[config.mk]
export PLATFORM = asap7
export DESIGN_NAME = wide_add_seq_flat
export DESIGN_NICKNAME = d
export VERILOG_FILES = /design/src/rtl/wide_add_seq_if.sv /design/src/rtl/wide_add_seq.sv /design/src/flat_wrapper.sv
export SDC_FILE = /design/constraint.sdc
export NUM_CORES = 1
export LEC_CHECK = 0
export ABC_CLOCK_PERIOD_IN_PS = 393
export BUFFER_PORTS_ARGS = -buffer_cell BUFx2_ASAP7_75t_R
export CORE_MARGIN = 1.2
export CORE_UTILIZATION = 55
export CORNER = BC
export CTS_CLUSTER_SIZE = 8
export DETAILED_ROUTE_END_ITERATION = 7
export HOLD_SLACK_MARGIN = 10.0
export MAX_ROUTING_LAYER = M5
export PLACE_DENSITY = 0.8
export SLEW_MARGIN = 20
export SYNTH_ARGS = -nofsm -noshare
export SYNTH_HDL_FRONTEND = slang
export SYNTH_HIERARCHICAL = 1
export SYNTH_MINIMUM_KEEP_SIZE = 0
export SYNTH_SLANG_ARGS = --single-unit
[constraint.sdc]
# times in ps, capacitances in fF
create_clock -name clk -period 393 [get_ports clk]
set_input_delay 39.3 -clock clk [delete_from_list [all_inputs] [get_ports clk]]
set_output_delay 39.3 -clock clk [all_outputs]
set_load 3 [all_outputs]
[src/rtl/wide_add_seq_if.sv]
// Operand/result bundle for the byte-serial wide adder.
// The master issues operations; the slave (the sequencer) returns results.
interface wide_add_seq_if #(
  parameter int NBYTES = 4
);
  localparam int W = 8 * NBYTES;

  logic         start;
  logic         sub;
  logic [W-1:0] a;
  logic [W-1:0] b;
  logic         busy;
  logic         done;
  logic [W-1:0] sum;
  logic         cout;
  logic         ovf;

  modport master (
    output start, sub, a, b,
    input  busy, done, sum, cout, ovf
  );

  modport slave (
    input  start, sub, a, b,
    output busy, done, sum, cout, ovf
  );
endinterface

[src/rtl/wide_add_seq.sv]
// Byte-serial multi-precision add/subtract: one 8-bit adder walks the operands
// LSB first through a registered carry, then pulses done with sum/cout/ovf.
module adder8bit (
  input  logic [7:0] a,
  input  logic [7:0] b,
  input  logic       cin,
  output logic [7:0] sum,
  output logic       cout
);
  assign {cout, sum} = {1'b0, a} + {1'b0, b} + {8'd0, cin};
endmodule

module wide_add_seq #(
  parameter int NBYTES = 4
) (
  input  logic           clk,
  input  logic           rst,
  wide_add_seq_if.slave  bus
);
  localparam int W  = 8 * NBYTES;
  localparam int IW = $clog2(NBYTES);
  localparam logic [IW-1:0] LAST = IW'(NBYTES - 1);

  typedef enum logic [1:0] {IDLE, RUN, DONE} state_t;

  state_t        state_q;
  logic [IW-1:0] idx_q;
  logic          carry_q;
  logic          sub_q;
  logic [W-1:0]  a_q;
  logic [W-1:0]  b_q;
  logic [W-1:0]  sum_q;
  logic          cout_q;
  logic          ovf_q;
  logic          busy_q;
  logic          done_q;

  logic [7:0] a_bytes [NBYTES];
  logic [7:0] b_bytes [NBYTES];
  logic [7:0] add_a;
  logic [7:0] add_b;
  logic [7:0] add_sum;
  logic       add_cout;

  // Byte lanes of the latched operands; subtraction inverts B and seeds carry with 1.
  for (genvar gi = 0; gi < NBYTES; gi++) begin : g_lane
    assign a_bytes[gi] = a_q[8*gi +: 8];
    assign b_bytes[gi] = b_q[8*gi +: 8] ^ {8{sub_q}};
  end

  assign add_a = a_bytes[idx_q];
  assign add_b = b_bytes[idx_q];

  adder8bit u_add (
    .a    (add_a),
    .b    (add_b),
    .cin  (carry_q),
    .sum  (add_sum),
    .cout (add_cout)
  );

  always_ff @(posedge clk) begin
    if (rst) begin
      state_q <= IDLE;
      idx_q   <= '0;
      carry_q <= 1'b0;
      sub_q   <= 1'b0;
      a_q     <= '0;
      b_q     <= '0;
      sum_q   <= '0;
      cout_q  <= 1'b0;
      ovf_q   <= 1'b0;
      busy_q  <= 1'b0;
      done_q  <= 1'b0;
    end else begin
      case (state_q)
        IDLE: begin
          if (bus.start) begin
            a_q     <= bus.a;
            b_q     <= bus.b;
            sub_q   <= bus.sub;
            idx_q   <= '0;
            carry_q <= bus.sub;
            sum_q   <= '0;
            cout_q  <= 1'b0;
            ovf_q   <= 1'b0;
            busy_q  <= 1'b1;
            state_q <= RUN;
          end
        end
        RUN: begin
          sum_q[8*idx_q +: 8] <= add_sum;
          carry_q             <= add_cout;
          idx_q               <= idx_q + 1'b1;
          if (idx_q == LAST) begin
            // Signed overflow judged on the top byte with the effective B operand.
            cout_q  <= add_cout;
            ovf_q   <= (add_a[7] == add_b[7]) && (add_sum[7] != add_a[7]);
            done_q  <= 1'b1;
            state_q <= DONE;
          end
        end
        DONE: begin
          done_q  <= 1'b0;
          busy_q  <= 1'b0;
          state_q <= IDLE;
        end
        default: begin
          state_q <= IDLE;
        end
      endcase
    end
  end

  assign bus.busy = busy_q;
  assign bus.done = done_q;
  assign bus.sum  = sum_q;
  assign bus.cout = cout_q;
  assign bus.ovf  = ovf_q;
endmodule

[src/flat_wrapper.sv]
// flat-port wrapper written by rule: the top's interface ports become plain ports
module wide_add_seq_flat 
#(
  parameter int NBYTES = 4
)
  (clk, rst, bus_start, bus_sub, bus_a, bus_b, bus_busy, bus_done, bus_sum, bus_cout, bus_ovf);
  wide_add_seq_if #(.NBYTES(NBYTES)) bus_i ();
  input  logic clk;
  input  logic rst;
  input wire logic [$bits(bus_i.start)-1:0] bus_start;
  input wire logic [$bits(bus_i.sub)-1:0] bus_sub;
  input wire logic [$bits(bus_i.a)-1:0] bus_a;
  input wire logic [$bits(bus_i.b)-1:0] bus_b;
  output wire logic [$bits(bus_i.busy)-1:0] bus_busy;
  output wire logic [$bits(bus_i.done)-1:0] bus_done;
  output wire logic [$bits(bus_i.sum)-1:0] bus_sum;
  output wire logic [$bits(bus_i.cout)-1:0] bus_cout;
  output wire logic [$bits(bus_i.ovf)-1:0] bus_ovf;
  assign bus_i.start = bus_start;
  assign bus_i.sub = bus_sub;
  assign bus_i.a = bus_a;
  assign bus_i.b = bus_b;
  assign bus_busy = bus_i.busy;
  assign bus_done = bus_i.done;
  assign bus_sum = bus_i.sum;
  assign bus_cout = bus_i.cout;
  assign bus_ovf = bus_i.ovf;
  wide_add_seq #(.NBYTES(NBYTES)) u_core (.clk(clk), .rst(rst), .bus(bus_i));
endmodule
[asap7_excerpts/config.mk]
# Excerpt of asap7/config.mk
# The design's config.mk overrides what is set with ?=.
export DONT_USE_CELLS          = *x1p*_ASAP7* *xp*_ASAP7*
export DONT_USE_CELLS          += SDF* ICG*
export PLACE_DENSITY ?= 0.60
export MIN_ROUTING_LAYER       ?= M2
export MIN_CLK_ROUTING_LAYER   ?= M4
export MAX_ROUTING_LAYER       ?= M7
[asap7_excerpts/tech.lef]
# Excerpt of asap7/lef/asap7_tech_1x_201209.lef
LAYER M2
  TYPE ROUTING ;
  DIRECTION HORIZONTAL ;
  WIDTH 0.018 ;
  PITCH 0.045 0.036 ;
END M2
LAYER M3
  TYPE ROUTING ;
  DIRECTION VERTICAL ;
  PITCH 0.036 ;
  WIDTH 0.018 ;
END M3
LAYER M4
  TYPE ROUTING ;
  DIRECTION HORIZONTAL ;
  PITCH 0.048 ;
  WIDTH 0.024 ;
END M4
LAYER M5
  TYPE ROUTING ;
  DIRECTION VERTICAL ;
  PITCH 0.048 ;
  WIDTH 0.024 ;
END M5
LAYER M6
  TYPE ROUTING ;
  DIRECTION HORIZONTAL ;
  PITCH 0.064 ;
  WIDTH 0.032 ;
END M6
LAYER M7
  TYPE ROUTING ;
  DIRECTION VERTICAL ;
  PITCH 0.064 ;
  WIDTH 0.032 ;
  TYPE ROUTING ;
  DIRECTION VERTICAL ;
END M7
# Excerpt of asap7/lef/asap7sc7p5t_28_R_1x_220121a.lef
SITE asap7sc7p5t
  CLASS CORE ;
  SIZE 0.054 BY 0.270 ;
END asap7sc7p5t
[asap7_excerpts/setRC.tcl]
# Excerpt of asap7/setRC.tcl
# kohm/um and fF/um, for estimates until the routed wires are extracted.
set_layer_rc -layer M2 -resistance 4.62311E-02 -capacitance 1.84542E-01
set_layer_rc -layer M3 -resistance 3.63251E-02 -capacitance 1.53955E-01
set_layer_rc -layer M4 -resistance 2.03083E-02 -capacitance 1.89434E-01
set_layer_rc -layer M5 -resistance 1.93005E-02 -capacitance 1.71593E-01
set_layer_rc -layer M6 -resistance 1.18619E-02 -capacitance 1.76146E-01
set_layer_rc -layer M7 -resistance 1.25311E-02 -capacitance 1.47030E-01
set_wire_rc -signal -resistance 3.23151E-02 -capacitance 1.73323E-01
set_wire_rc -clock -resistance 5.13971E-02 -capacitance 1.44549E-01
[asap7_excerpts/cells.lib]
/* An excerpt, not the whole library; the values are those that the flow read. Cells: for some kinds
   of gate, the type with the most instances after synthesis of run 1. It also covers part of the
   worst setup path after layout of run 1. Delay tables are given for some arcs of that path. Of an
   arc's conditions, only those that set its delay on the path are kept. Further tables are
   examples, with their first few index points only. All files have the units and conditions of the
   first. Other cells, attributes and tables are omitted. */
/* asap7/lib/NLDM/asap7sc7p5t_INVBUF_RVT_FF_nldm_220122.lib.gz */
library (asap7sc7p5t_INVBUF_RVT_FF_nldm_211120) {
  delay_model : table_lookup;
  capacitive_load_unit (1,ff);
  leakage_power_unit : "1pW";
  time_unit : "1ps";
  voltage_unit : "1V";
  nom_temperature : 0;
  nom_voltage : 0.77;
  operating_conditions (PVT_0P77V_0C) {
    process : 1;
    temperature : 0;
    voltage : 0.77;
  }
  cell (INVx1_ASAP7_75t_R) {
    area : 0.04374;
    leakage_power () {
      value : 32.6162;
    }
    pin (Y) {
      direction : output;
      function : "!A";
    }
    pin (A) {
      direction : input;
      capacitance : 0.683716;
      rise_capacitance : 0.683678;
      fall_capacitance : 0.683716;
    }
  }
}
/* asap7/lib/NLDM/asap7sc7p5t_OA_RVT_FF_nldm_211120.lib.gz */
library (asap7sc7p5t_OA_RVT_FF_nldm_211120) {
  power_lut_template (power_template_7x7_x1) {
    variable_1 : input_transition_time;
    variable_2 : total_output_net_capacitance;
  }
  cell (OA211x2_ASAP7_75t_R) {
    area : 0.11664;
    leakage_power () {
      value : 109.87;
    }
    pin (Y) {
      direction : output;
      function : "(A1 * B * C) + (A2 * B * C)";
      internal_power () {
        related_pin : "C";
        when : "(!A1 * A2 * B)";
        rise_power (power_template_7x7_x1) {
          index_1 ("5, 10");
          index_2 ("1.44, 2.88, 5.76");
          values ( \
            "0.241871, 0.248194, 0.257926", \
            "0.239628, 0.245737, 0.255553" \
          );
        }
      }
    }
    pin (A1) {
      direction : input;
      capacitance : 0.541166;
      rise_capacitance : 0.536639;
      fall_capacitance : 0.541166;
    }
    pin (A2) {
      direction : input;
      capacitance : 0.570419;
      rise_capacitance : 0.570067;
      fall_capacitance : 0.570419;
    }
    pin (B) {
      direction : input;
      capacitance : 0.437017;
      rise_capacitance : 0.437017;
      fall_capacitance : 0.430291;
    }
    pin (C) {
      direction : input;
      capacitance : 0.447261;
      rise_capacitance : 0.447261;
      fall_capacitance : 0.439142;
    }
  }
}
/* asap7/lib/NLDM/asap7sc7p5t_SIMPLE_RVT_FF_nldm_211120.lib.gz */
library (asap7sc7p5t_SIMPLE_RVT_FF_nldm_250407) {
  lu_table_template (delay_template_7x7) {
    variable_1 : input_net_transition;
    variable_2 : total_output_net_capacitance;
  }
  cell (NAND2x1_ASAP7_75t_R) {
    area : 0.08748;
    cell_leakage_power : 73.0228;
    leakage_power () {
      value : 73.0228;
    }
    pin (Y) {
      direction : output;
      function : "(!A) + (!B)";
    }
    pin (A) {
      direction : input;
      capacitance : 1.07898;
      rise_capacitance : 1.07898;
      fall_capacitance : 1.04531;
    }
    pin (B) {
      direction : input;
      capacitance : 1.08055;
      rise_capacitance : 1.07894;
      fall_capacitance : 1.08055;
    }
  }
  cell (XNOR2x2_ASAP7_75t_R) {
    area : 0.16038;
    pin (Y) {
      direction : output;
      function : "(A * B) + (!A * !B)";
      timing () {
        related_pin : "B";
        timing_sense : negative_unate;
        timing_type : combinational;
        when : "!A";
        cell_fall (delay_template_7x7) {
          index_1 ("5, 10, 20, 40, 80, 160, 320");
          index_2 ("1.44, 2.88, 5.76, 11.52, 23.04, 46.08, 92.16");
          values ( \
            "24.56, 27.1547, 31.4057, 38.8004, 52.5193, 79.3931, 132.907", \
            "25.7601, 28.3497, 32.6001, 39.9901, 53.7281, 80.5736, 134.113", \
            "27.6704, 30.2613, 34.5213, 41.9206, 55.6373, 82.525, 136.033", \
            "30.3133, 32.8804, 37.1038, 44.4967, 58.2212, 85.0833, 138.608", \
            "34.0129, 36.5606, 40.8017, 48.1692, 61.8567, 88.7215, 142.259", \
            "38.8308, 41.4018, 45.6585, 53.0398, 66.7461, 93.5975, 147.034", \
            "44.7823, 47.3656, 51.6344, 59.0338, 72.7726, 99.6366, 153.142" \
          );
        }
      }
    }
    pin (A) {
      direction : input;
      capacitance : 1.08224;
      rise_capacitance : 1.07583;
      fall_capacitance : 1.08224;
    }
    pin (B) {
      direction : input;
      capacitance : 1.01434;
      rise_capacitance : 1.01434;
      fall_capacitance : 0.918217;
    }
  }
}
/* asap7/lib/NLDM/asap7sc7p5t_SEQ_RVT_FF_nldm_220123.lib */
library (asap7sc7p5t_SEQ_RVT_FF_nldm_220123) {
  lu_table_template (delay_template_7x7) {
    variable_1 : input_net_transition;
    variable_2 : total_output_net_capacitance;
  }
  power_lut_template (passive_power_template_7x1) {
    variable_1 : input_transition_time;
  }
  cell (DFFHQNx1_ASAP7_75t_R) {
    area : 0.2916;
    leakage_power () {
      value : 150.698;
    }
    pin (QN) {
      direction : output;
      function : "IQN";
    }
    pin (CLK) {
      direction : input;
      capacitance : 0.52201;
      rise_capacitance : 0.517449;
      fall_capacitance : 0.52201;
      internal_power () {
        when : "(!D * !QN)";
        fall_power (passive_power_template_7x1) {
          index_1 ("5, 10");
          values ( \
            "0.729938, 0.724046" \
          );
        }
      }
    }
    pin (D) {
      direction : input;
      capacitance : 0.62135;
      rise_capacitance : 0.62135;
      fall_capacitance : 0.619256;
    }
    ff (IQN,IQNN) {
      clocked_on : "CLK";
      next_state : "!D";
    }
  }
  cell (DFFHQNx2_ASAP7_75t_R) {
    area : 0.30618;
    pin (QN) {
      direction : output;
      function : "IQN";
      timing () {
        related_pin : "CLK";
        timing_sense : non_unate;
        timing_type : rising_edge;
        cell_fall (delay_template_7x7) {
          index_1 ("5, 10, 20, 40, 80, 160, 320");
          index_2 ("1.44, 2.88, 5.76, 11.52, 23.04, 46.08, 92.16");
          values ( \
            "39.9083, 43.9944, 50.5164, 60.307, 76.102, 104.324, 158.391", \
            "41.4538, 45.5373, 52.0612, 61.8517, 77.669, 105.848, 159.919", \
            "44.188, 48.2708, 54.794, 64.5851, 80.403, 108.583, 162.654", \
            "48.1432, 52.2227, 58.7419, 68.5314, 84.3531, 112.534, 166.609", \
            "53.3144, 57.3981, 63.9267, 73.7042, 89.5405, 117.754, 171.809", \
            "59.9845, 64.0592, 70.5744, 80.354, 96.1821, 124.364, 178.501", \
            "68.22, 72.2877, 78.7983, 88.5969, 104.403, 132.608, 186.727" \
          );
        }
      }
    }
    pin (CLK) {
      direction : input;
      capacitance : 0.521959;
      rise_capacitance : 0.517415;
      fall_capacitance : 0.521959;
    }
    pin (D) {
      direction : input;
      capacitance : 0.621553;
      rise_capacitance : 0.621553;
      fall_capacitance : 0.619432;
    }
    ff (IQN,IQNN) {
      clocked_on : "CLK";
      next_state : "!D";
    }
  }
}
Word level (Yosys, flattened, before mapping)
Cells that the tools add are included.

Add/subtract/negate cells: 4. $lt $le $gt $ge: 1. Equality and inequality tests: 7. Shift-type cells: 2. Muxes and demuxes: 25. Bitwise gates (word level): 5. Reduce and logical (&&, ||, !) cells: 11.

Operators by type and width (count): 32-bit case mux with 2 select lines (1); 5-bit negator with 34-bit output (1); 8-bit by 34-bit variable shift with 32-bit output (first input constant) (1); 8-bit by 34-bit variable part select with 32-bit output (1); 8-bit binary-select mux with 2-bit select (2); 32-bit bitwise mux (1); 32-bit 2-to-1 mux (1); 8-bit 2-to-1 mux (4); 8-bit XOR (4); 1-bit case mux with 2 select lines (5); 2-bit AND reduction (5); 8-bit by 8-bit adder with 9-bit output (1); 9-bit by 1-bit adder with 9-bit output (1); 2-bit case mux with 2 select lines (2); 1-bit 2-to-1 mux (6); 2-bit 2-to-1 mux (3); 2-bit nonzero test (3); 2-bit equality test (second input constant) (2); 3-bit greater-or-equal comparator (second input constant) (1); 2-bit NOT with 3-bit output (1); 3-bit AND reduction (1); 2-bit by 1-bit adder with 2-bit output (second input constant) (1); 2-bit by 1-bit equality test with 1-bit output (second input constant) (1); 2-bit zero test (1); 5 further kinds (5).

Register bits: 106. Bits of input ports: 68. Output and inout bits: 36. Logic and storage cells: 66.

Logic depth before layout (Yosys ltp)
Gate-level depths: netlist of run 1.

Word-level depth: 10. Mapped depth: 17. Gate-level depth less buffers: 15.

By module
The synthesis of run 1 kept the hierarchy.

Modules (own cells, without submodules): wide_add_seq (times used 1, cells each 556, area an instance 71.792 um^2, seq. area each 30.910 um^2); adder8bit (times used 1, cells each 46, area an instance 5.599 um^2, seq. area each 0.000 um^2).

Least setup slack after synthesis of run 1
Ideal clock, no wire load.

Path kind: register -> register. Start: register u_core.idx_q[0]. End: register u_core.cout_q, in the netlist u_core/bus.cout. Setup time: 10.1 ps. Arrival: 347.3 ps. Required time: 382.9 ps. Setup slack: 35.6 ps. Stages on the path, launching flop included: 16. Cell sequence: DFFHQNx1 BUFx6f BUFx2 OA211x2 AO21x1 XNOR2x2 FAx1 INVx3 FAx1 INVx1 MAJx2 MAJx2 AND4x1 OR3x1 AO221x1 OA211x2.

Word-level cells in the longest chain between the ends: 8.

Ends and longest elaborated chain: start: declaration (RTL line wide_add_seq.sv:27) `logic [IW-1:0] idx_q;`; start signal: assignment (RTL line wide_add_seq.sv:94) `idx_q <= idx_q + 1'b1;`; 2-bit NOT with 3-bit output (not written as such) (RTL line wide_add_seq.sv:52) `assign add_b = b_bytes[idx_q];`; 8-bit binary-select mux with 2-bit select (RTL line wide_add_seq.sv:52); 8-bit 2-to-1 mux (not written as such) (2 in series) (RTL line wide_add_seq.sv:52); net u_core.add_b[0] (RTL line wide_add_seq.sv:41) `logic [7:0] add_b;`; 8-bit by 8-bit adder with 9-bit output (RTL line wide_add_seq.sv:10) `assign {cout, sum} = {1'b0, a} + {1'b0, b} + {8'd0, cin};`; 9-bit by 1-bit adder with 9-bit output (RTL line wide_add_seq.sv:10); net u_core.add_cout (RTL line wide_add_seq.sv:43) `logic add_cout;`; 1-bit 2-to-1 mux (RTL line wide_add_seq.sv:95) `if (idx_q == LAST) begin`; 1-bit case mux with 2 select lines (RTL line wide_add_seq.sv:76) `case (state_q)`; end signal: assignment (RTL line wide_add_seq.sv:97) `cout_q <= add_cout;`; end: declaration (RTL line wide_add_seq.sv:33) `logic cout_q;`.

The timed path passes the listed nets, and every way through them passes these cells. The select of a mux whose other input is x is not followed. A chain may end at the register's enable or synchronous reset.

Final worst setup path of run 1
Start: register u_core.idx_q[0]. End: register u_core.ovf_q, in the netlist u_core/bus.ovf.

Word-level cells in the longest chain between the ends: 10.

Ends and longest elaborated chain: 2-bit NOT with 3-bit output (not written as such) (RTL line wide_add_seq.sv:52); 8-bit binary-select mux with 2-bit select (RTL line wide_add_seq.sv:52); 8-bit 2-to-1 mux (not written as such) (2 in series) (RTL line wide_add_seq.sv:52); net u_core.add_b[6] (RTL line wide_add_seq.sv:41); 8-bit by 8-bit adder with 9-bit output (RTL line wide_add_seq.sv:10); 9-bit by 1-bit adder with 9-bit output (RTL line wide_add_seq.sv:10); net u_core.add_sum[7] (RTL line wide_add_seq.sv:42) `logic [7:0] add_sum;`; 1-bit != test (RTL line wide_add_seq.sv:98) `ovf_q <= (add_a[7] == add_b[7]) && (add_sum[7] != add_a[7]);`; 1-bit logical AND (RTL line wide_add_seq.sv:98); 1-bit 2-to-1 mux (RTL line wide_add_seq.sv:95); 1-bit case mux with 2 select lines (RTL line wide_add_seq.sv:76); end signal: assignment (RTL line wide_add_seq.sv:98); end: declaration (RTL line wide_add_seq.sv:34) `logic ovf_q;`.

The timed path passes the listed nets, and every way through them passes these cells. The select of a mux whose other input is x is not followed.

Use of the excerpt's cells after synthesis of run 1
Instances and area: DFFHQNx1 (count 106, area of all instances 30.910 um^2); OA211x2 (count 84, area of all instances 9.798 um^2); INVx1 (count 77, area of all instances 3.368 um^2); NAND2x1 (count 76, area of all instances 6.648 um^2); XNOR2x2 (count 9, area of all instances 1.443 um^2); types not in the excerpt (31) (count 250, area of all instances 25.223 um^2); total (count 602, area of all instances 77.391 um^2).

Slew, load and delay along the final worst setup path of run 1
Extracted parasitics: loads include the wires, and delays are computed at the effective capacitance, not at the whole load.

Path kind: register -> register. Clock arrival at the launching flip-flop: 49.8 ps.

Arc by arc: DFFHQNx2 (pins CLK to QN, edge in and out rise to fall, wire delay to the input 0.0 ps, slew at the input 23.0 ps, load capacitance 11.51 fF, cell delay 64.2 ps); BUFx6f (pins A to Y, edge in and out fall to fall, wire delay to the input 2.1 ps, slew at the input 44.8 ps, load capacitance 15.60 fF, cell delay 27.3 ps); BUFx6f (pins A to Y, edge in and out fall to fall, wire delay to the input 1.6 ps, slew at the input 19.5 ps, load capacitance 27.86 fF, cell delay 24.9 ps); NAND2x1 (pins B to Y, edge in and out fall to rise, wire delay to the input 3.6 ps, slew at the input 32.0 ps, load capacitance 0.53 fF, cell delay 11.1 ps); OA211x2 (pins B to Y, edge in and out rise to rise, wire delay to the input 0.1 ps, slew at the input 12.8 ps, load capacitance 0.74 fF, cell delay 20.2 ps); AO21x1 (pins B to Y, edge in and out rise to rise, wire delay to the input 0.1 ps, slew at the input 8.4 ps, load capacitance 1.12 fF, cell delay 12.5 ps); XNOR2x2 (pins B to Y, edge in and out rise to fall, wire delay to the input 0.1 ps, slew at the input 10.7 ps, load capacitance 4.50 fF, cell delay 30.7 ps); MAJx2 (pins B to Y, edge in and out fall to fall, wire delay to the input 0.3 ps, slew at the input 18.1 ps, load capacitance 1.52 fF, cell delay 24.4 ps); OR4x1 (pins D to Y, edge in and out fall to fall, wire delay to the input 0.1 ps, slew at the input 9.2 ps, load capacitance 1.48 fF, cell delay 29.1 ps); AOI21x1 (pins B to Y, edge in and out fall to rise, wire delay to the input 0.2 ps, slew at the input 14.0 ps, load capacitance 1.00 fF, cell delay 10.8 ps); AOI211x1 (pins B to Y, edge in and out rise to fall, wire delay to the input 0.1 ps, slew at the input 12.9 ps, load capacitance 5.24 fF, cell delay 19.5 ps); OR3x1 (pins A to Y, edge in and out fall to fall, wire delay to the input 0.6 ps, slew at the input 57.0 ps, load capacitance 1.03 fF, cell delay 30.4 ps); AOI211x1 (pins B to Y, edge in and out fall to rise, wire delay to the input 0.1 ps, slew at the input 11.6 ps, load capacitance 0.68 fF, cell delay 10.6 ps); OR3x2 (pins B to Y, edge in and out rise to rise, wire delay to the input 0.1 ps, slew at the input 17.6 ps, load capacitance 0.80 fF, cell delay 14.6 ps).

Arrival: 389.2 ps. Required time: 437.9 ps. Setup slack: 48.8 ps.

==> results.json, run 1 <==
{
  "status": "finished, final reports clean",
  "fp.coreArea_sq_um": 137,
  "fp.dieArea_sq_um": 203,
  "dpl.hpwl_mm": 1.10,
  "setup_tns_ps": 0,
  "r2r-start": "u_core/idx_q[0]",
  "yosys_register_bits": 106,
  "max_freq_mhz": 2900,
  "cpMaxStageDelayCell": "DFFHQNx2",
  "grt_use_total": 0.118,
  "cts_max_level": 3,
  "m4WireLength_um": 99,
  "synth_compound_area_frac": 0.240,
  "power.density_mw_per_mm2": 10400,
  "areaGrowthSynthToFinish_pct": 17.8,
  "whs_endpoint": "u_core/b_q[13]",
  "worstPathArrival_ps": 389,
  "clkLatencyLatePin_ps": 50,
  "ir_drop_uv": 4360,
  "place_congestion": 0.595,
  "ant_nets": 0,
  "ys.warnings.count": 34,
  "crit_type": "reg2reg",
  "wl_mm": 1.52,
  "grt_overflow_total": 0,
  "synth.avg_cell_area_sq_um": 0.129,
  "dpl_cell_area_sq_um": 84.9,
  "wl_m3_um": 732,
  "num_rows": 43,
  "worstPathRequired_ps": 438,
  "clockRootBuffer": "BUFx4",
  "leakagePower_nw": 58.6,
  "io_pins": 104,
  "crit_fanout": 30,
  "cts_sinks": 106,
  "start_util": 0.566,
  "tightest_slew_ps": 204,
  "synth_cells": 602,
  "path_clk_slew_ps": 24,
  "cts_max_path_buffers": 2,
  "hp-start": "bus_b[13]",
  "synth_most_common_cell": "DFFHQNx1",
  "synth_comb_area_leader": "compound AO/OA/AOI/OAI gates",
  "final_cell_area_sq_um": 91.2,
  "cts_setup_buffers": 0,
  "synth_simple_gate_area_frac": 0.214,
  "die_x_um": 14.3,
  "drive_above_1_share": 0.477,
  "numCtsBuffers": 9,
  "cp_slowest_stage_delay_ps": 64,
  "post-route-drc-count": 0,
  "grt_setup_unrepaired": "false",
  "cpLargestDelayFamily": "simple AND/OR/NAND/NOR gates",
  "synthArstFlopShare": 0,
  "whs_path_depth": 3,
  "drt_first_pass_iters": 4,
  "io_buffers": 103,
  "synth_fa_ha_area_frac": 0.0171,
  "yosys-top-cells-count": "DFFHQNx1 (106), OA211x2 (84), INVx1 (77)",
  "synth_nets": 672,
  "cap_viol_max_count": 0,
  "wl_m2_um": 635,
  "grt_start_max_net_pins": 48,
  "worstSetupStartpointType": "register",
  "place_ws_ps": 48.7,
  "synth.cell_area_sq_um": 77.4,
  "grt_pass1_wl_mm": 2.48,
  "hold_viol": 0,
  "worstHoldPathType": "in2reg",
  "yosysTopAreaCell": "DFFHQNx1",
  "synth.distinct_cells": 36,
  "cp-end-kind": "register",
  "crit_start": "u_core/idx_q[0]",
  "max_slew_margin": 0.363,
  "setup_slack_ps": 48.8,
  "die_y_um": 14.3,
  "wire_per_inst_um": 1.82,
  "setup_viol": 0,
  "holdWs_ps": 18.3,
  "cts_tree": "done",
  "slew_viol_final": 0,
  "yosysTopAreaCellShare": 0.399,
  "rr_worst_depth": 13,
  "drtIter0Drc": 145,
  "via_per_inst": 6.65,
  "first_global_vias": 5430,
  "timing.rr.end": "u_core/bus.ovf",
  "finClkSkew_ps": 4.04,
  "cts_resized": 0,
  "synth.area.top_cells": "DFFHQNx1 (40%), OA211x2 (13%), NAND2x1 (8.6%), INVx1 (4.4%), AOI21x1 (4.2%)",
  "diodes": 0,
  "fin_crit_sh": 0.876,
  "ff2ff_setup_slack_ps": 49,
  "synth_xor_area_frac": 0.0373,
  "fin_crit_ps": 344,
  "ys.flop_type": "DFFHQNx1",
  "yosysSeqAreaShare": 0.399,
  "path_buf_inv": 2,
  "nNetsFinal": 818,
  "path_cells": "BUFx6f -> BUFx6f -> NAND2x1 -> OA211x2 -> AO21x1 -> XNOR2x2 -> MAJx2 -> OR4x1 -> AOI21x1 -> AOI211x1 -> OR3x1 -> AOI211x1 -> OR3x2",
  "vias": 5570,
  "nFillCells": 685
}
## how the worst max path moves through the flow
| stage | endpoint | cells past startpoint |
|---|---|---|
| CTS | u_core/bus.ovf | 13 |
| detailed placement | u_core/bus.ovf | 13 |
| global placement | u_core/bus.ovf | 13 |
| finish | u_core/bus.ovf | 13 |
| floorplan | u_core/bus.cout | 15 |
| global route | u_core/bus.ovf | 13 |
## power by group
part | internal (W) | switching, W | leakage (nW)
Combinational | 0.000138 | 0.000135 | 40.2
Clock | 0.0000904 | 0.000131 | 1.23
Sequential | 0.000438 | 0.0000186 | 17.2
Total | 0.000667 | 0.000285 | 58.6
## worst register-to-register path: cells and delay by family (launching register included)
kind	cells	stage delay, ps
buf+inv	2	56
xor+xnor	1	31
flops	1	64
fa+ha+maj	1	25
simple gates	4	90
compound gates	5	74
## cell families after synthesis
| kind of cell | after synthesis |
|---|---|
| and+or+nand+nor | 183 |
| DFF | 106 |
| xor gates and xnor gates | 18 |
| buffers and inverters | 122 |
| AOI/OAI and AO/OA | 164 |
| adders and majority gates | 9 |
## routing by layer
metal | up-vias | GRT usage | share of wire
M1 | 2293 | - | -
M2 | 2959 | 0.207 | 0.42
M3 | 259 | 0.179 | 0.48
M4 | 59 | 0.0282 | 0.065
M5 | 0 | 0.0292 | 0.037
M6 | 0 | - | 0
M7 | - | - | 0
## registers in the layout, summed over array words and instances (netlist names)
name	count
u_core/idx_q	2
u_core/bus.sum	32
u_core/state_q	2
u_core/bus.done	1
u_core/bus.ovf	1
u_core/carry_q	1
u_core/bus.cout	1
u_core/b_q	32
u_core/bus.busy	1
u_core/sub_q	1
u_core/a_q	32
## layout make-up
| type | count | area (sq um) | area share |
|---|---|---|---|
| inverter | 80 | 3.59 | 0.0393 |
| tap | 86 | 2.51 | 0.0275 |
| multi-input combinational | 374 | 39.4 | 0.432 |
| clock buffer | 14 | 1.49 | 0.0163 |
| clock inverter | 1 | 0.117 | 0.00128 |
| sequential | 106 | 30.9 | 0.339 |
| timing repair buffer | 177 | 13.2 | 0.145 |
## stage by stage
step                cells  total power [W]   util
global route          838         0.000976  0.667
global placement      758         0.000728  0.621
detailed placement    758         0.000732  0.621
floorplan             602         0.000691      -
CTS                   838         0.000952  0.667
finish                838         0.000952  0.667
## repair_timing
item                       CTS  global route
hold endpoints to repair    65             0
hold buffers                65             0
setup endpoints to repair    0             0
## cells in the final DEF (no fill, tap or decap), drive strengths merged
| master | netlist | layout |
|---|---|---|
| OR2 | 34 | 34 |
| INV | 80 | 81 |
| XOR2 | 9 | 9 |
| OA22 | 1 | 1 |
| OA21 | 2 | 2 |
| AND5 | 1 | 1 |
| OA211 | 84 | 84 |
| AND4 | 1 | 1 |
| AND3 | 5 | 5 |
| NOR2 | 23 | 23 |
| AO22 | 8 | 8 |
| DFFHQN | 106 | 106 |
| AOI21 | 28 | 28 |
| AOI22 | 1 | 1 |
| AO221 | 2 | 2 |
| AOI211 | 4 | 4 |
| OAI21 | 1 | 1 |
| XNOR2 | 9 | 9 |
| MAJ | 7 | 7 |
| OR3 | 32 | 32 |
| AO21 | 33 | 33 |
| NAND2 | 77 | 77 |
| FA | 2 | 2 |
| AND2 | 8 | 8 |
| OR4 | 2 | 2 |
| BUF | 42 | 191 |
Note: power is estimated with default switching activity, not from simulation.
==> run 2: changes to the inputs <==
- ABC_CLOCK_PERIOD_IN_PS: 393 -> 440
- CAP_MARGIN: unset -> 30
- clock period: 393 -> 440 ps (I/O delays scaled with it)
==> results.json, run 2 (synthesis gave the netlist of run 1 again) <==
{
  "finClkSkew_ps": 3.97,
  "cts_max_path_buffers": 2,
  "worstSetupStartpointType": "register",
  "ant_nets": 0,
  "clockRootBuffer": "BUFx4",
  "post-route-drc-count": 0,
  "hold_viol": 0,
  "cpLargestDelayFamily": "simple AND/OR/NAND/NOR gates",
  "drt_first_pass_iters": 4,
  "status": "finished, final reports clean",
  "setup_tns_ps": 0,
  "place_congestion": 0.607,
  "wl_mm": 1.47,
  "grt_use_total": 0.114,
  "diodes": 0,
  "cts_resized": 0,
  "power.density_mw_per_mm2": 9940,
  "drtIter0Drc": 135,
  "die_x_um": 14.3,
  "worstPathArrival_ps": 401,
  "num_rows": 43,
  "path_clk_slew_ps": 22,
  "crit_type": "reg2reg",
  "first_global_vias": 5005,
  "setup_viol": 0,
  "via_per_inst": 6.74,
  "setup_slack_ps": 81.8,
  "cap_viol_max_count": 0,
  "fin_crit_sh": 0.814,
  "dp.cells": 756,
  "leakagePower_nw": 57.4,
  "worstHoldPathType": "in2reg",
  "grt_overflow_total": 0,
  "path_buf_inv": 1,
  "holdWs_ps": 12.9,
  "die_y_um": 14.3,
  "cts_sinks": 106,
  "layout_commonest_cell": "BUFx2",
  "wire_per_inst_um": 1.83,
  "start_util": 0.566,
  "cp_common_cell": "AOI211x1",
  "layout_common_cells": "BUFx2 (137), DFFHQNx1 (105), OA211x2 (84)",
  "cp_slowest_stage_delay_ps": 78,
  "drive_above_1_share": 0.451,
  "fp.dieArea_sq_um": 203,
  "vias": 5403,
  "areaGrowthSynthToFinish_pct": 14.9,
  "numCtsBuffers": 9,
  "worstPathRequired_ps": 483,
  "grt_start_max_net_pins": 68,
  "cts_max_level": 3,
  "nNetsFinal": 782,
  "cpMaxStageDelayCell": "DFFHQNx2",
  "place_ws_ps": 82.7,
  "cts_tree": "done",
  "clkLatencyLatePin_ps": 50,
  "ir_drop_uv": 3310,
  "max_freq_mhz": 2790,
  "fp.coreArea_sq_um": 137,
  "grt_pass1_wl_mm": 2.37,
  "layout.cells.non_filler": 802,
  "io_buffers": 103,
  "tightest_slew_ps": 151,
  "slew_viol_final": 0,
  "dpl.hpwl_mm": 1.08,
  "path_cells": "BUFx3 -> NAND2x1 -> OA211x2 -> AO21x1 -> XNOR2x2 -> MAJx2 -> OR4x1 -> AOI21x1 -> AOI211x1 -> OR3x1 -> AOI211x1 -> OR3x2",
  "io_pins": 104,
  "crit_fanout": 30,
  "max_slew_margin": 0.528,
  "p_total_w": 0.000884,
  "fin_crit_ps": 358,
  "grt_setup_unrepaired": "false",
  "cp-end-kind": "register"
}
[run 2: final timing paths]
kind	from	to	slack [ps]	cells after the start
max	u_core/idx_q[0]	u_core/bus.ovf	82	12
min	bus_a[10]	u_core/a_q[10]	13	2
max reg2reg	u_core/idx_q[0]	u_core/bus.ovf	82	12
min reg2reg	u_core/bus.sum[29]	u_core/bus.sum[29]	44	2
[run 2: through the flow]
step / util / instance area [sq um]
6_report: 0.651 / 89.0
2_1_floorplan: - / 77.4
3_3_place_gp: 0.619 / 84.6
5_1_grt: 0.651 / 89.0
3_5_place_dp: 0.619 / 84.6
4_1_cts: 0.634 / 86.7
[run 2: area by class of cell]
cell class / instances / area [sq um]
Clock buffer: 15 / 2.13
Fill cell: 726 / 47.7
Inverter: 80 / 3.59
Multi-Input combinational cell: 374 / 39.4
Sequential cell: 106 / 30.9
Tap cell: 86 / 2.51
Timing Repair Buffer: 141 / 10.4
[run 2: power by group]
| part | internal [W] | total, W | switching, W |
|---|---|---|---|
| clock network | 0.000123 | 0.000241 | 0.000117 |
| registers | 0.000391 | 0.000409 | 0.0000173 |
| logic | 0.000117 | 0.000235 | 0.000118 |
[run 2: what timing repair did]
item / 4_1_cts / 5_1_grt
endpoints found under the hold margin: 0 / 31
setup buffers: 0 / 0
hold buffers: 0 / 31
[run 2: worst reg2reg max path, stage by stage (launching register included)]
cell      delay [ps]
DFFHQNx2          78
BUFx3             50
NAND2x1           19
OA211x2           21
AO21x1            13
XNOR2x2           31
MAJx2             25
OR4x1             29
AOI21x1           11
AOI211x1          20
OR3x1             31
AOI211x1          11
OR3x2             15
[run 2: per-layer routing]
metal	wire, um	global-route usage	share of wire
M5	59	0.0344	0.040
M7	0	-	0
M6	0	-	0
M4	105	0.0225	0.072
M3	684	0.159	0.47
M2	619	0.214	0.42
==> run 3: changes to the inputs <==
- ABC_AREA: unset -> 1
- ABC_CLOCK_PERIOD_IN_PS: 440 -> 290
- CORE_UTILIZATION: 55 -> 52
- PLACE_DENSITY: 0.8 -> 0.79
- clock period: 440 -> 290 ps (I/O delays scaled with it)
==> results.json, run 3 <==
{
  "synth_nets": 688,
  "synth_comb_area_leader": "compound AO/OA/AOI/OAI gates",
  "cap_viol_max_count": 0,
  "num_rows": 45,
  "tightest_slew_ps": 93.2,
  "yosys_register_bits": 106,
  "hold_viol": 0,
  "drt_first_pass_iters": 4,
  "post-route-drc-count": 0,
  "synth_compound_area_frac": 0.312,
  "cts_sinks": 106,
  "worstHoldPathType": "in2reg",
  "synth_fa_ha_area_frac": 0.00514,
  "fp.coreArea_sq_um": 150,
  "synth_simple_gate_area_frac": 0.132,
  "ir_drop_uv": 6330,
  "cts_max_path_buffers": 2,
  "synth_cells": 618,
  "drive_above_1_share": 0.598,
  "layout_common_cells": "BUFx2 (237), OA21x2 (130), INVx1 (104), DFFHQNx1 (104)",
  "numCtsBuffers": 9,
  "slew_viol_final": 0,
  "status": "finished with violations",
  "dpl.hpwl_mm": 1.23,
  "place_ws_ps": -20.6,
  "clkLatencyLatePin_ps": 52,
  "wl_mm": 1.81,
  "crit_fanout": 10,
  "path_clk_slew_ps": 26,
  "die_y_um": 14.8,
  "first_global_vias": 6157,
  "start_util": 0.531,
  "vias": 6462,
  "layout_commonest_cell": "BUFx2",
  "holdWs_ps": 12.5,
  "finClkSkew_ps": 4.27,
  "cts_max_level": 3,
  "nNetsFinal": 956,
  "io_pins": 104,
  "max_freq_mhz": 3240,
  "grt_setup_unrepaired": "true",
  "synth.area.top_cells": "DFFHQNx1 (39%), OA21x2 (17%), INVx1 (5.8%), NAND2x1 (5.0%), XOR2x2 (3.6%)",
  "wire_per_inst_um": 1.84,
  "setup_slack_ps": -18.3,
  "worstSetupStartpointType": "register",
  "ys.warnings.count": 34,
  "drtIter0Drc": 159,
  "grt_use_total": 0.134,
  "synth.avg_cell_area_sq_um": 0.128,
  "cts_tree": "done",
  "worstPathRequired_ps": 333,
  "crit_type": "reg2reg",
  "grt_pass1_wl_mm": 2.89,
  "synth.cell_area_sq_um": 79.4,
  "io_buffers": 103,
  "fp.dieArea_sq_um": 218,
  "synth_xor_area_frac": 0.0538,
  "clockRootBuffer": "BUFx4",
  "max_slew_margin": 0.709,
  "fin_crit_ps": 308,
  "die_x_um": 14.8,
  "synth_most_common_cell": "OA21x2",
  "yosysSeqAreaShare": 0.389,
  "ys.flop_type": "DFFHQNx1",
  "ant_nets": 0,
  "cp-end-kind": "register",
  "synth.distinct_cells": 32,
  "power.density_mw_per_mm2": 14100,
  "grt_start_max_net_pins": 43,
  "fin_crit_sh": 1.06,
  "setup_viol": 23,
  "place_congestion": 0.606,
  "synthArstFlopShare": 0,
  "areaGrowthSynthToFinish_pct": 31.8,
  "leakagePower_nw": 69.5,
  "violations": "setup timing",
  "yosysTopAreaCellShare": 0.389,
  "yosysTopAreaCell": "DFFHQNx1",
  "via_per_inst": 6.59,
  "yosys-top-cells-count": "OA21x2 (130), DFFHQNx1 (106), INVx1 (105)",
  "diodes": 0,
  "grt_overflow_total": 0,
  "worstPathArrival_ps": 352
}
[run 3: cell types whose count changed in the layout (fill, tap and decap cells not counted), moves of 24 or more]
| cell | previous run | this run |
|---|---|---|
| OA21x2 | 2 | 130 |
| BUFx2 | 137 | 237 |
| OA211x2 | 84 | 15 |
| BUFx3 | 6 | 45 |
| OR2x2 | 32 | 0 |
| NAND2x1 | 76 | 45 |
| OR3x1 | 29 | 0 |
| INVx1 | 77 | 104 |
| AO32x1 | 0 | 24 |
[run 3: where the power goes]
| part | total, W | internal [W] | switching (W) |
|---|---|---|---|
| combinational | 0.000511 | 0.000265 | 0.000246 |
| clock | 0.000348 | 0.000139 | 0.000209 |
| sequential | 0.000612 | 0.000596 | 0.0000160 |
[run 3: layout make-up]
cell class	instances	area (sq um)
clock buffers	10	1.36
clock inverters	6	1.05
fillers	687	45.0
inverters	112	5.10
multi-input cells	361	40.1
flip-flops and latches	106	30.9
well taps	90	2.62
repair buffers	296	23.5
[run 3: logic make-up (layout without fill, tap and decap cells)]
family / after synthesis / after routing
AOI/OAI and AO/OA: 228 / 228
xor gates and xnor gates: 26 / 26
adders and majority gates: 2 / 2
buffers and inverters: 151 / 424
DFF: 106 / 106
and+or+nand+nor: 105 / 105
[run 3: final timing paths]
kind                                         start                  to  slack, ps  cells after the start
worst max register to register     u_core/idx_q[0]  u_core/bus.sum[15]        -18                     15
worst min register to register  u_core/bus.sum[25]  u_core/bus.sum[25]         47                      2
worst max-delay path               u_core/idx_q[0]  u_core/bus.sum[15]        -18                     15
worst min-delay path                      bus_a[3]       u_core/a_q[3]         13                      4
[run 3: per-layer routing]
layer	GRT usage	wire length (um)
M7	-	0
M6	-	0
M5	0.0291	57
M4	0.0253	158
M3	0.227	936
M2	0.215	654
[run 3: critical path, stage by stage (launching register included)]
cell and delay, ps:
DFFHQNx2 55, BUFx6f 20, BUFx6f 16, OA21x2 18, AO221x1 25, FAx1 28
BUFx3 22, NOR2x1 11, NOR2x1 10, AOI21x1 8, NAND2x1 11, NAND3x1 11
NAND2x2 16, BUFx3 16, AO32x1 17, AND2x2 14
[run 3: timing repair]
item                                    in CTS  in global routing
hold buffers                               134                  0
endpoints found under the hold margin       69                  0
resized for setup                           12                  5
pin swaps                                   35                  9
endpoints found under the setup margin      24                 27
setup buffers                                9                  1
cloned                                       0                  0
[run 3: metrics by stage]
| step | power (W) | instances | TNS, ps | area, sq um | util |
|---|---|---|---|---|---|
| floorplan | 0.000984 | 618 | -436 | 79.4 | - |
| global placement | 0.00108 | 821 | -287 | 90.9 | 0.608 |
| detailed placement | 0.00109 | 821 | -357 | 90.9 | 0.608 |
| CTS | 0.00147 | 980 | -193 | 104 | 0.698 |
| global route | 0.00151 | 981 | -441 | 105 | 0.700 |
| finish | 0.00147 | 981 | -265 | 105 | 0.700 |
